===== config.mk =====
export PLATFORM = asap7
export DESIGN_NAME = mem_port_arbiter_flat
export DESIGN_NICKNAME = d
export VERILOG_FILES = /design/src/rtl/mem_port_arbiter_if.sv /design/src/rtl/mem_port_arbiter.sv /design/src/flat_wrapper.sv
export SDC_FILE = /design/constraint.sdc
export NUM_CORES = 1
export LEC_CHECK = 0
export ABC_CLOCK_PERIOD_IN_PS = 240
export BUFFER_PORTS_ARGS = -buffer_cell BUFx4_ASAP7_75t_R
export CORE_ASPECT_RATIO = 1.5
export CORE_MARGIN = 1.2
export CORE_UTILIZATION = 45
export CORNER = TC
export CTS_CLUSTER_SIZE = 10
export DETAILED_ROUTE_END_ITERATION = 8
export GPL_ROUTABILITY_DRIVEN = 0
export PLACE_DENSITY = 0.75
export SLEW_MARGIN = 20
export SYNTH_ARGS = -nofsm -noshare
export SYNTH_HDL_FRONTEND = slang
export SYNTH_SLANG_ARGS = --single-unit

===== constraint.sdc =====
# times in ps, capacitances in fF
create_clock -name clk -period 240 [get_ports clk]
set_input_delay 60 -clock clk [delete_from_list [all_inputs] [get_ports clk]]
set_output_delay 60 -clock clk [all_outputs]
set_load 5 [all_outputs]

===== src/rtl/mem_port_arbiter_if.sv =====
// Bundle of the fetch, load/store and memory-macro signals around the shared port.
// The arbiter takes the slave view; the core/memory side takes the master view.
interface mem_port_arbiter_if #(
   parameter int ADDR_WIDTH = 32,
   parameter int DATA_WIDTH = 32
);
   logic                  iReq;
   logic [ADDR_WIDTH-1:0] iAddr;
   logic                  iAck;
   logic [DATA_WIDTH-1:0] iRdata;
   logic                  dReq;
   logic                  dWe;
   logic [ADDR_WIDTH-1:0] dAddr;
   logic [DATA_WIDTH-1:0] dWdata;
   logic                  dAck;
   logic [DATA_WIDTH-1:0] dRdata;
   logic                  memEn;
   logic                  memWe;
   logic [ADDR_WIDTH-1:0] memAddr;
   logic [DATA_WIDTH-1:0] memWdata;
   logic [DATA_WIDTH-1:0] memRdata;
   logic                  busy;

   modport slave (
      input  iReq, iAddr, dReq, dWe, dAddr, dWdata, memRdata,
      output iAck, iRdata, dAck, dRdata, memEn, memWe, memAddr, memWdata, busy
   );

   modport master (
      output iReq, iAddr, dReq, dWe, dAddr, dWdata, memRdata,
      input  iAck, iRdata, dAck, dRdata, memEn, memWe, memAddr, memWdata, busy
   );
endinterface


===== src/rtl/mem_port_arbiter.sv =====
// Arbitrates fetch and load/store requesters onto one memory port, one
// multicycle transaction at a time (IDLE -> ISSUE -> WAIT -> RESP).
module mem_port_arbiter #(
   parameter int ADDR_WIDTH  = 32,
   parameter int DATA_WIDTH  = 32,
   parameter int MEM_LATENCY = 2
) (
   input logic               clk,
   input logic               rst_n,
   mem_port_arbiter_if.slave bus
);
   localparam int CW = $clog2(MEM_LATENCY + 1);

   typedef enum logic [1:0] {IDLE, ISSUE, WAIT, RESP} state_t;

   state_t                state_q, state_d;
   logic                  last_d_q;   // 1 = data port won the last grant
   logic                  owner_d_q;  // 1 = current transaction belongs to data port
   logic                  we_q;
   logic [CW-1:0]         cnt_q;
   logic [ADDR_WIDTH-1:0] mem_addr_q;
   logic [DATA_WIDTH-1:0] mem_wdata_q;
   logic [DATA_WIDTH-1:0] irdata_q;
   logic [DATA_WIDTH-1:0] drdata_q;
   logic                  grant;
   logic                  grant_d;

   always_comb begin
      state_d = state_q;
      grant   = 1'b0;
      grant_d = 1'b0;
      case (state_q)
         IDLE: begin
            if (bus.iReq || bus.dReq) begin
               grant   = 1'b1;
               grant_d = bus.dReq && (!bus.iReq || !last_d_q);
               state_d = ISSUE;
            end
         end
         ISSUE:   state_d = we_q ? RESP : WAIT;
         WAIT:    if (cnt_q == CW'(1)) state_d = RESP;
         RESP:    state_d = IDLE;
         default: state_d = IDLE;
      endcase
   end

   always_ff @(posedge clk) begin
      if (!rst_n) begin
         state_q     <= IDLE;
         last_d_q    <= 1'b1;
         owner_d_q   <= 1'b0;
         we_q        <= 1'b0;
         cnt_q       <= '0;
         mem_addr_q  <= '0;
         mem_wdata_q <= '0;
         irdata_q    <= '0;
         drdata_q    <= '0;
      end else begin
         state_q <= state_d;
         if (grant) begin
            last_d_q   <= grant_d;
            owner_d_q  <= grant_d;
            we_q       <= grant_d & bus.dWe;
            mem_addr_q <= grant_d ? bus.dAddr : bus.iAddr;
            if (grant_d) mem_wdata_q <= bus.dWdata;
         end
         if (state_q == ISSUE && !we_q) begin
            cnt_q <= CW'(MEM_LATENCY);
         end else if (state_q == WAIT) begin
            cnt_q <= cnt_q - CW'(1);
         end
         // Last WAIT cycle is exactly MEM_LATENCY cycles after memEn.
         if (state_q == WAIT && cnt_q == CW'(1)) begin
            if (owner_d_q) drdata_q <= bus.memRdata;
            else           irdata_q <= bus.memRdata;
         end
      end
   end

   // Strobes and acks decode from registered state only.
   assign bus.memEn    = (state_q == ISSUE);
   assign bus.memWe    = (state_q == ISSUE) && we_q;
   assign bus.busy     = (state_q != IDLE);
   assign bus.iAck     = (state_q == RESP) && !owner_d_q;
   assign bus.dAck     = (state_q == RESP) && owner_d_q;
   assign bus.memAddr  = mem_addr_q;
   assign bus.memWdata = mem_wdata_q;
   assign bus.iRdata   = irdata_q;
   assign bus.dRdata   = drdata_q;
endmodule


===== src/flat_wrapper.sv =====
// flat-port wrapper written by rule: the top's interface ports become plain ports
module mem_port_arbiter_flat 
#(
   parameter int ADDR_WIDTH  = 32,
   parameter int DATA_WIDTH  = 32,
   parameter int MEM_LATENCY = 2
)
  (clk, rst_n, bus_iReq, bus_iAddr, bus_dReq, bus_dWe, bus_dAddr, bus_dWdata, bus_memRdata, bus_iAck, bus_iRdata, bus_dAck, bus_dRdata, bus_memEn, bus_memWe, bus_memAddr, bus_memWdata, bus_busy);
  mem_port_arbiter_if #(.ADDR_WIDTH(ADDR_WIDTH), .DATA_WIDTH(DATA_WIDTH)) bus_i ();
  input logic clk;
  input logic rst_n;
  input wire logic [$bits(bus_i.iReq)-1:0] bus_iReq;
  input wire logic [$bits(bus_i.iAddr)-1:0] bus_iAddr;
  input wire logic [$bits(bus_i.dReq)-1:0] bus_dReq;
  input wire logic [$bits(bus_i.dWe)-1:0] bus_dWe;
  input wire logic [$bits(bus_i.dAddr)-1:0] bus_dAddr;
  input wire logic [$bits(bus_i.dWdata)-1:0] bus_dWdata;
  input wire logic [$bits(bus_i.memRdata)-1:0] bus_memRdata;
  output wire logic [$bits(bus_i.iAck)-1:0] bus_iAck;
  output wire logic [$bits(bus_i.iRdata)-1:0] bus_iRdata;
  output wire logic [$bits(bus_i.dAck)-1:0] bus_dAck;
  output wire logic [$bits(bus_i.dRdata)-1:0] bus_dRdata;
  output wire logic [$bits(bus_i.memEn)-1:0] bus_memEn;
  output wire logic [$bits(bus_i.memWe)-1:0] bus_memWe;
  output wire logic [$bits(bus_i.memAddr)-1:0] bus_memAddr;
  output wire logic [$bits(bus_i.memWdata)-1:0] bus_memWdata;
  output wire logic [$bits(bus_i.busy)-1:0] bus_busy;
  assign bus_i.iReq = bus_iReq;
  assign bus_i.iAddr = bus_iAddr;
  assign bus_i.dReq = bus_dReq;
  assign bus_i.dWe = bus_dWe;
  assign bus_i.dAddr = bus_dAddr;
  assign bus_i.dWdata = bus_dWdata;
  assign bus_i.memRdata = bus_memRdata;
  assign bus_iAck = bus_i.iAck;
  assign bus_iRdata = bus_i.iRdata;
  assign bus_dAck = bus_i.dAck;
  assign bus_dRdata = bus_i.dRdata;
  assign bus_memEn = bus_i.memEn;
  assign bus_memWe = bus_i.memWe;
  assign bus_memAddr = bus_i.memAddr;
  assign bus_memWdata = bus_i.memWdata;
  assign bus_busy = bus_i.busy;
  mem_port_arbiter #(.ADDR_WIDTH(ADDR_WIDTH), .DATA_WIDTH(DATA_WIDTH), .MEM_LATENCY(MEM_LATENCY)) u_core (.clk(clk), .rst_n(rst_n), .bus(bus_i));
endmodule

==> results of run 1 <==
cells in the final DEF (no fill, tap or decap):
cell,instances
BUFx6f,172
BUFx4,135
DFFHQNx1,134
BUFx3,112
INVx1,100
OA211x2,99
OR3x1,67
INVx2,38
NAND2x1,37
OA21x2,37
OR2x2,32
AND3x2,32
NAND2x2,29
BUFx10,16
BUFx12f,10
INVx3,5
INVx6,5
AND3x1,4
BUFx4f,4
AO21x1,3
AND2x2,3
BUFx24,3
AND2x4,2
INVx5,2
AO211x2,2
OR5x1,1
AO21x2,1
AO32x1,1
OR5x2,1
OR4x1,1
NOR2x1,1
AO22x2,1
CKINVDCx6p67,1
CKINVDCx5p33,1
BUFx2,1
DFFHQNx2,1
kinds of logic after synthesis:
family,Yosys count
and+or+nand+nor,210
buffers and inverters,194
AOI/OAI and AO/OA,142
DFF,135
how the worst max path moves through the flow:
stage / cells after the start / slack, ps / from / endpoint
CTS: 4 / -57 / u_core.state_q[0] / bus_dAck
global route: 4 / -66 / u_core.state_q[0] / bus_memWe
finish: 4 / -57 / u_core.state_q[0] / bus_memWe
global placement: 6 / 4 / bus_iReq / u_core.bus.memAddr[30]
detailed placement: 6 / 2 / bus_iReq / u_core.bus.memAddr[26]
floorplan: 7 / -10 / u_core.state_q[0] / u_core.bus.memAddr[22]
critical path: cells and delay by family, from the launching register on:
| family | cells | cell delay [ps] |
|---|---|---|
| flops | 1 | 69 |
| buf+inv | 3 | 55 |
| simple gates | 1 | 28 |
where the power goes:
group / total, W / internal [W] / leakage (nW) / switching, W
registers: 0.000799 / 0.000770 / 30.1 / 0.0000291
clock network: 0.000759 / 0.000446 / 8.70 / 0.000313
logic: 0.000755 / 0.000416 / 151 / 0.000339
total: 0.00231 / 0.00163 / 190 / 0.000681
state kept, by name (all words and copies together), names as in the netlist:
register and cells:
u_core.bus.dRdata 32, u_core.bus.iRdata 32, u_core.bus.memAddr 32, u_core.bus.memWdata 32
u_core.cnt_q 2, u_core.state_q 2, u_core.last_d_q 1, u_core.owner_d_q 1
u_core.we_q 1
per-stage QoR:
step / hold slack, ps / utilization (%) / cell area (µm²)
floorplan: 70.2 / - / 86.8
global placement: 73.6 / 61.3 / 115
detailed placement: 72.4 / 61.3 / 115
CTS: 11.6 / 69.4 / 130
global route: 10.0 / 77.1 / 145
finish: 15.0 / 77.1 / 145
layout make-up:
| type | instances | area share, % |
|---|---|---|
| multi-input combinational | 354 | 25.6 |
| clock inverter | 12 | 1.14 |
| clock buffer | 20 | 3.23 |
| inverter | 140 | 4.67 |
| tap | 124 | 2.49 |
| timing repair buffer | 433 | 35.7 |
| sequential | 135 | 27.2 |
metal layers:
metal | vias up | track usage (%) | wire, µm
M2 | 4038 | 18.7 | 812
M7 | - | 0 | 0
M6 | 0 | 0 | 0
M5 | 0 | 5.10 | 164
M1 | 3021 | - | -
M4 | 130 | 6.79 | 326
M3 | 558 | 20.0 | 1340
repair_timing:
action | in CTS | in global routing
hold buffers | 0 | 0
setup buffers | 66 | 45
endpoints found under the setup margin | 132 | 261
gates resized for setup | 163 | 246
pin swaps | 50 | 41
cloned | 1 | 26
==> impl_metrics.csv, run 1 <==
group,metric,value,unit
route,drt_iter0_drc,86,
status,violations,"negative setup slack",
min_path,whs_endpoint,"u_core.bus.iRdata[11]",
floorplanning,row_count,62,
clocking,clockBufferDepth,2,
layout,fillerInstances,775,
floorplanning,start_util,45.8,%
min_path,hold_depth,2,
clocking,path_clk_slew,17,ps
floorplanning,die-area,265,µm²
synth,ys_seq_area_share,45.7,%
timing,setup_viol,139,
synth,synth-simple-area-share,22.0,%
run,maxCapViolations,0,
route,wl_per_cell,2.17,µm
synth,syn_area_per_cell,0.126,µm²
setup_path,rrSetupSlack,-46,ps
synth,synth_comb_area_leader,"simple AND/OR/NAND/NOR gates",
route,viasPerCell,6.36,
timing,finalCritPeriodShare,124,%
grt,grt_max_degree,64,
route,drc,0,
synth,yosysMostFrequentCell,"INVx1",
setup_path,setup.worst_path.start_class,"flip-flop",
route,drtPass1Iterations,4,
setup_path,r2r_cells,7,
grt,grt-ovfl-total,0,
floorplanning,die_h,19.3,µm
setup_path,cp_max_fo,4,
synth,yosys-top-cells-count,"INVx1 (138), DFFHQNx1 (135), OA211x2 (98), OR3x1 (67), NAND2x1 (66)",
synth,netlist_top_cells_area,"DFFHQNx1 (46%), OA211x2 (13%), INVx1 (7.0%)",
synth,synthArstFlopShare,0,%
route,ant_nets,0,
layout,drive_above_1_share,68.1,%
synth,syn_nets,814,
synth,yosysUniqueCellTypes,24,
synth,netlist_area,86.1,µm²
synth,synth_compound_area_share,18.6,%
setup_path,r2r_end,"u_core.bus.dRdata[28]",
layout,multi_input_area,37.1,µm²
layout,nets,1214,
min_path,worstHoldStart,"bus_memRdata[11]",
synth,yosys.area.top_type,"DFFHQNx1",
synth,syn_inst,681,
placed_design,post-place-ws,1.93,ps
synth,yosysWarningCount,1,
grt,grt_pass1_vias,6956,
timing,setup_slack,-57.3,ps
clocking,cts_root_buffer,"BUFx4",
setup_path,cp-end-kind,"output port",
timing,worst_pin_slew,80.6,ps
clocking,cts_tree,"built",
setup_path,worstReg2RegStart,"u_core.state_q[0]",
setup_path,worst_path_most_repeated_cell,"BUFx6f",
route,wl,2.64,mm
timing,drv_slew,0,
status,outcome,"finished, violations left",
synth,synth_adder_area_share,0,%
layout,final_cells,1218,
min_path,holdCritPathClass,"input port to flip-flop",
timing,clock-skew-final,5.26,ps
floorplanning,core,188,µm²
setup_path,crit_chain,"INVx3 -> BUFx6f -> AND3x1 -> BUFx6f",
synth,netlist.area_leader.share,45.7,%
placed_design,dp_hpwl,1.63,mm
timing,min_period,297,ps
placed_design,dp_cells,1049,
timing,max_freq,3.36,GHz
layout,register_area,39.4,µm²
power,finalPower,0.00231,W
setup_path,crit_type,"flip-flop to output port",
power,leakage,190,nW
synth,ys_seq_elements,135,
clocking,insertion_delay,84,ps
grt,grt_pass1_wl,3.50,mm
route,vias,7747,
power,ir_drop,0.0121,V
setup_path,required,180,ps
setup_path,arrival,237,ps
clocking,cts_made_buffers,17,
power,p_per_area,16000,nW/µm²
floorplanning,num_io_pins,266,
setup_path,cp_slowest_cell,"DFFHQNx2",
floorplanning,fp.dieW,13.7,µm
timing,slew_headroom,74.8,%
clocking,cts_num_sinks,135,
synth,synth_flop_cell,"DFFHQNx1",
synth,synth_xor_area_share,0,%
setup_path,cpPeakStageDelay,69,ps
placed_design,portBuffers,265,
timing,tns,-3886,ps
timing,hold_viol,0,
grt,grt.total_usage,10.3,%
timing,rsz0062_at_grt,"yes",
clocking,h-tree-depth,4,
layout,syn_to_final_growth,68.3,%
layout,n_antenna_cell,0,
Note: power is estimated with default switching activity, not from simulation.
==> run 2, diff against run 1 <==
--- a/config.mk
+++ b/config.mk
@@ -5,16 +5,16 @@
 export SDC_FILE = /design/constraint.sdc
 export NUM_CORES = 1
 export LEC_CHECK = 0
-export ABC_CLOCK_PERIOD_IN_PS = 240
+export ABC_CLOCK_PERIOD_IN_PS = 360
 export BUFFER_PORTS_ARGS = -buffer_cell BUFx4_ASAP7_75t_R
 export CORE_ASPECT_RATIO = 1.5
-export CORE_MARGIN = 1.2
-export CORE_UTILIZATION = 45
+export CORE_MARGIN = 3
+export CORE_UTILIZATION = 47
 export CORNER = TC
 export CTS_CLUSTER_SIZE = 10
 export DETAILED_ROUTE_END_ITERATION = 8
 export GPL_ROUTABILITY_DRIVEN = 0
-export PLACE_DENSITY = 0.75
+export PLACE_DENSITY = 0.74
 export SLEW_MARGIN = 20
 export SYNTH_ARGS = -nofsm -noshare
 export SYNTH_HDL_FRONTEND = slang
==> constraint.sdc (replaced) <==
# times in ps, capacitances in fF
create_clock -name clk -period 360 [get_ports clk]
set_input_delay 90 -clock clk [delete_from_list [all_inputs] [get_ports clk]]
set_output_delay 90 -clock clk [all_outputs]
set_load 5 [all_outputs]
==> impl_metrics.csv, run 2 (synthesized netlist as in run 1, its figures left out) <==
group,metric,value,unit
status,outcome,"completed",
placed_design,placed_area,112,µm²
grt,grt.total_usage,8.01,%
route,drc,0,
min_path,whs_endpoint,"u_core.bus.dRdata[6]",
layout,n_antenna_cell,0,
route,ant_nets,0,
setup_path,cp-end-kind,"output port",
timing,drv_slew,0,
layout,syn_to_final_growth,37.7,%
layout,fillerInstances,963,
floorplanning,core,178,µm²
clocking,cts_made_buffers,17,
setup_path,r2r_end,"u_core.bus.iRdata[29]",
clocking,cts_root_buffer,"BUFx4",
route,viasPerCell,6.40,
clocking,cts_tree,"built",
setup_path,crit_type,"flip-flop to output port",
setup_path,setup.worst_path.start_class,"flip-flop",
floorplanning,fp.dieW,17.1,µm
timing,slew_headroom,57.9,%
floorplanning,num_io_pins,266,
route,drt_iter0_drc,224,
floorplanning,start_util,48.3,%
layout,multi_input_area,35.0,µm²
clocking,path_clk_slew,16,ps
layout,nets,1053,
layout,final_area,119,µm²
run,maxCapViolations,0,
layout,register_area,39.4,µm²
floorplanning,row_count,60,
grt,grt-ovfl-total,0,
timing,rsz0062_at_grt,"no",
setup_path,arrival,253,ps
route,wl,2.61,mm
setup_path,worst-path-buf-inv,2,
setup_path,rrSetupSlack,56,ps
route,drtPass1Iterations,4,
setup_path,required,270,ps
grt,grt_pass1_vias,6633,
route,wl_per_cell,2.48,µm
placed_design,post-place-ws,59.9,ps
min_path,holdCritPathClass,"input port to flip-flop",
setup_path,r2r_cells,5,
clocking,cts_num_sinks,135,
clocking,clockBufferDepth,2,
route,vias,6737,
layout,final_common_cell,"BUFx4",
timing,finalCritPeriodShare,95.3,%
timing,hold_viol,0,
layout,final_cell_mix,"BUFx4 (266), INVx1 (138), DFFHQNx1 (134)",
clocking,insertion_delay,83,ps
setup_path,cpPeakStageDelay,78,ps
timing,tns,0,ps
power,ir_drop,0.00644,V
setup_path,cp_slowest_cell,"DFFHQNx2",
min_path,worstHoldStart,"bus_memRdata[6]",
floorplanning,die_h,22.6,µm
min_path,hold_depth,2,
timing,worst_pin_slew,135,ps
setup_path,cp_max_fo,10,
timing,clock-skew-final,5.56,ps
clocking,cts_setup_buffers,0,
placed_design,dp_hpwl,2.11,mm
grt,grt_pass1_wl,3.82,mm
clocking,hold_buffers,0,
grt,grt_max_degree,65,
layout,fin_util,66.5,%
floorplanning,die-area,385,µm²
timing,min_period,343,ps
timing,setup_viol,0,
clocking,h-tree-depth,4,
power,p_per_area,12000,nW/µm²
placed_design,portBuffers,265,
setup_path,cp_top_family,"flip-flops",
timing,setup_slack,16.9,ps
layout,drive_above_1_share,55.2,%
power,leakage,127,nW
setup_path,crit_chain,"INVx1 -> AND3x1 -> BUFx4",
timing,max_freq,2.91,GHz
setup_path,worstReg2RegStart,"u_core.state_q[0]",
-- run 2: per-layer routing --
| metal | part of all wire (%) | wire length, µm | global-route usage [%] | up-vias |
|---|---|---|---|---|
| M6 | 0 | 0 | 0 | 0 |
| M7 | 0 | 0 | 0 | - |
| M3 | 38 | 1000 | 12.9 | 474 |
| M5 | 9.7 | 252 | 4.76 | 0 |
| M2 | 31 | 810 | 14.0 | 3439 |
| M4 | 21 | 543 | 8.73 | 131 |
| M1 | - | - | - | 2693 |
-- run 2: how the worst max path moves through the flow --
stage,startpoint,endpoint,cells after the start
after floorplan,u_core.state_q[0],u_core.bus.dRdata[10],6
after global placement,bus_iReq,u_core.bus.memAddr[10],6
after detailed placement,bus_iReq,u_core.bus.memAddr[11],6
after CTS,u_core.state_q[1],bus_iAck,3
after global routing,u_core.state_q[1],bus_iAck,3
final,u_core.state_q[1],bus_iAck,3
-- run 2: power breakdown --
group / switching, W / leakage [nW] / total [W] / internal (W)
logic: 0.000193 / 87.7 / 0.000384 / 0.000191
clock network: 0.000193 / 8.94 / 0.000511 / 0.000318
registers: 0.0000170 / 30.1 / 0.000531 / 0.000514
-- run 2: area by class of cell --
class                      count  area share, %
clock inverter                 9          0.885
timing repair buffer         274           23.9
tap                          120           2.95
multi-input combinational    352           29.5
inverter                     140           5.22
clock buffer                  23           4.39
sequential                   135           33.2
-- run 2: timing repair --
action / CTS / global route
resized for setup: 0 / 1
hold endpoints to repair: 0 / 0
endpoints found under the setup margin: 0 / 1
-- run 2: through the flow --
step                instances  total power, W  hold slack [ps]
global placement         1021        0.000928             73.8
global route             1053         0.00146             38.6
finish                   1053         0.00143             45.8
detailed placement       1021        0.000932             74.1
floorplan                 681        0.000818             70.2
CTS                      1053         0.00144             43.2
==> run 3, diff against run 2 <==
--- a/config.mk
+++ b/config.mk
@@ -5,6 +5,7 @@
 export SDC_FILE = /design/constraint.sdc
 export NUM_CORES = 1
 export LEC_CHECK = 0
+export ABC_AREA = 1
 export ABC_CLOCK_PERIOD_IN_PS = 360
 export BUFFER_PORTS_ARGS = -buffer_cell BUFx4_ASAP7_75t_R
 export CORE_ASPECT_RATIO = 1.5
@@ -14,7 +15,7 @@
 export CTS_CLUSTER_SIZE = 10
 export DETAILED_ROUTE_END_ITERATION = 8
 export GPL_ROUTABILITY_DRIVEN = 0
-export PLACE_DENSITY = 0.74
+export PLACE_DENSITY = 0.72
 export SLEW_MARGIN = 20
 export SYNTH_ARGS = -nofsm -noshare
 export SYNTH_HDL_FRONTEND = slang
==> impl_metrics.csv, run 3 <==
group,metric,value,unit
synth,netlist.area_leader.share,37.3,%
synth,yosys.area.top_type,"DFFHQNx1",
route,vias,7403,
clocking,cts_tree,"built",
setup_path,setup.worst_path.start_class,"flip-flop",
setup_path,crit_type,"flip-flop to output port",
layout,final_cells,1172,
setup_path,cp_max_fo,5,
power,pwr-share-clk,35.0,%
layout,register_area,39.4,µm²
floorplanning,core,221,µm²
grt,grt_pass1_wl,4.22,mm
status,outcome,"completed",
timing,drv_slew,0,
run,maxCapViolations,0,
timing,slew_headroom,36.1,%
route,wl,2.86,mm
layout,syn_to_final_growth,32.0,%
power,p_per_area,10500,nW/µm²
synth,syn_area_per_cell,0.134,µm²
power,leakage,132,nW
power,p_comb_share,29.4,%
grt,grt_pass1_vias,7239,
timing,hold_viol,0,
route,drt_iter0_drc,111,
power,finalPower,0.00146,W
layout,n_antenna_cell,0,
floorplanning,die_h,24.3,µm
route,ant_nets,0,
synth,synth_adder_area_share,0,%
layout,fillerInstances,1191,
layout,final_common_cell,"BUFx4",
synth,yosysWarningCount,1,
grt,grt.total_usage,7.80,%
synth,yosys-top-cells-count,"INVx1 (137), DFFHQNx1 (135), AOI21x1 (133), OAI21x1 (128), NAND3x1 (97)",
synth,syn_inst,789,
clocking,cts_root_buffer,"BUFx4",
timing,max_freq,2.91,GHz
floorplanning,num_io_pins,266,
timing,finalCritPeriodShare,95.6,%
placed_design,portBuffers,265,
synth,synthArstFlopShare,0,%
route,wl_m2,931,µm
layout,nets,1158,
timing,clock-skew-final,4.55,ps
synth,yosysUniqueCellTypes,22,
setup_path,crit_start,"u_core.state_q[0]",
route,drtPass1Iterations,4,
clocking,h-tree-depth,4,
timing,min_period,344,ps
clocking,insertion_delay,84,ps
min_path,holdCritPathClass,"input port to flip-flop",
placed_design,dp_hpwl,2.24,mm
grt,grt-ovfl-total,0,
grt,grt_max_degree,68,
layout,drive_above_1_share,34.7,%
synth,synth_compound_area_share,29.1,%
power,p_sw,0.000470,W
floorplanning,fp.dieW,18.2,µm
min_path,worstHoldStart,"bus_iAddr[9]",
clocking,clockBufferDepth,2,
synth,synth_xor_area_share,0.304,%
route,dr_wl_m3,1.09,mm
power,ir_drop,0.00411,V
route,drc,0,
synth,synth_flop_cell,"DFFHQNx1",
clocking,path_clk_slew,17,ps
synth,synth-simple-area-share,22.2,%
synth,yosysMostFrequentCell,"INVx1",
timing,setup_viol,0,
clocking,hold_buffers,0,
synth,ys_seq_elements,135,
route,m4WireLength,583,µm
layout,final_cell_mix,"BUFx4 (266), INVx1 (135), AOI21x1 (133), DFFHQNx1 (133), OAI21x1 (128)",
route,viasPerCell,6.32,
setup_path,arrival,254,ps
power,swShare,32.1,%
timing,tns,0,ps
placed_design,dp_cells,1139,
synth,ys_seq_area_share,37.3,%
synth,netlist_top_cells_area,"DFFHQNx1 (37%), NAND3x1 (15%), AOI21x1 (15%)",
synth,syn_nets,922,
setup_path,worstReg2RegStart,"u_core.state_q[0]",
floorplanning,start_util,47.8,%
setup_path,required,270,ps
floorplanning,row_count,67,
timing,rsz0062_at_grt,"no",
power,internal_power,0.000992,W
floorplanning,die-area,444,µm²
clocking,cts_num_sinks,135,
synth,synth_comb_area_leader,"compound AO/OA/AOI/OAI gates",
power,power.sequential.fraction,35.6,%
layout,multi_input_area,54.4,µm²
setup_path,cp-end-kind,"output port",
timing,worst_pin_slew,205,ps
synth,netlist_area,105,µm²
clocking,cts_made_buffers,17,
route,wl_per_cell,2.44,µm
==> run 3: cell types whose count changed in the layout (fill, tap and decap cells not counted), moves of 58 or more <==
cell / previous run / this run
OA211x2: 98 / 0
NAND2x1: 66 / 8
NAND3x1: 0 / 97
OR3x1: 67 / 0
OAI21x1: 0 / 128
AOI21x1: 0 / 133
==> run 3: routing by layer <==
layer / global-route usage, % / vias up / share of wire (%)
M6: 0 / 0 / 0
M1: - / 3009 / -
M5: 4.52 / 0 / 8.9
M4: 8.61 / 129 / 20
M3: 12.1 / 407 / 38
M7: 0 / - / 0
M2: 14.2 / 3858 / 33
==> run 3: area by class of cell <==
type | instances | area share (%)
Clock buffer | 25 | 3.91
Clock inverter | 7 | 0.388
Inverter | 139 | 4.45
Multi-Input combinational cell | 449 | 39.1
Sequential cell | 135 | 28.3
Tap cell | 134 | 2.81
Timing Repair Buffer | 283 | 21.1
==> run 3: repair_timing <==
action	in CTS	in global routing
setup buffers	1	0
endpoints found under the setup margin	1	2
resized for setup	0	1
==> run 3: path summary, 6_finish.rpt <==
check | slack (ps) | cells after the start | to
max | 16 | 4 | bus_iAck
min | 34 | 3 | u_core.bus.memAddr[9]
max reg2reg | 62 | 5 | u_core.bus.dRdata[20]
min reg2reg | 62 | 3 | u_core.bus.iRdata[2]
==> run 3: power groups by stage <==
stage / Combinational [W] / Clock [W] / Sequential, W
3_3_place_gp: 0.000432 / 0 / 0.000535
2_1_floorplan: 0.000306 / 0 / 0.000533
4_1_cts: 0.000436 / 0.000518 / 0.000521
3_5_place_dp: 0.000433 / 0 / 0.000535
6_report: 0.000430 / 0.000511 / 0.000520
5_1_grt: 0.000451 / 0.000534 / 0.000522
==> run 3: stage by stage <==
stage / hold slack (ps) / setup slack (ps) / utilization [%] / area [µm²]
6_report: 34.2 / 16.0 / 63.0 / 139
5_1_grt: 28.2 / 2.28 / 63.0 / 139
4_1_cts: 31.5 / 2.55 / 63.0 / 139
3_5_place_dp: 62.7 / 65.8 / 60.3 / 133
3_3_place_gp: 62.4 / 66.8 / 60.3 / 133
2_1_floorplan: 67.1 / 66.2 / - / 105
==> run 3: critical path, stage by stage (launching register included) <==
cell and delay [ps]:
DFFHQNx2 75, INVx1 28, NAND2x1 21, NOR2x1 13, BUFx4 30
==> run 3: kinds of logic after synthesis <==
group	Yosys count
buffers and inverters	205
AND/OR/NAND/NOR	184
AO/OA/AOI/OAI	263
XOR/XNOR	2
flip-flops	135
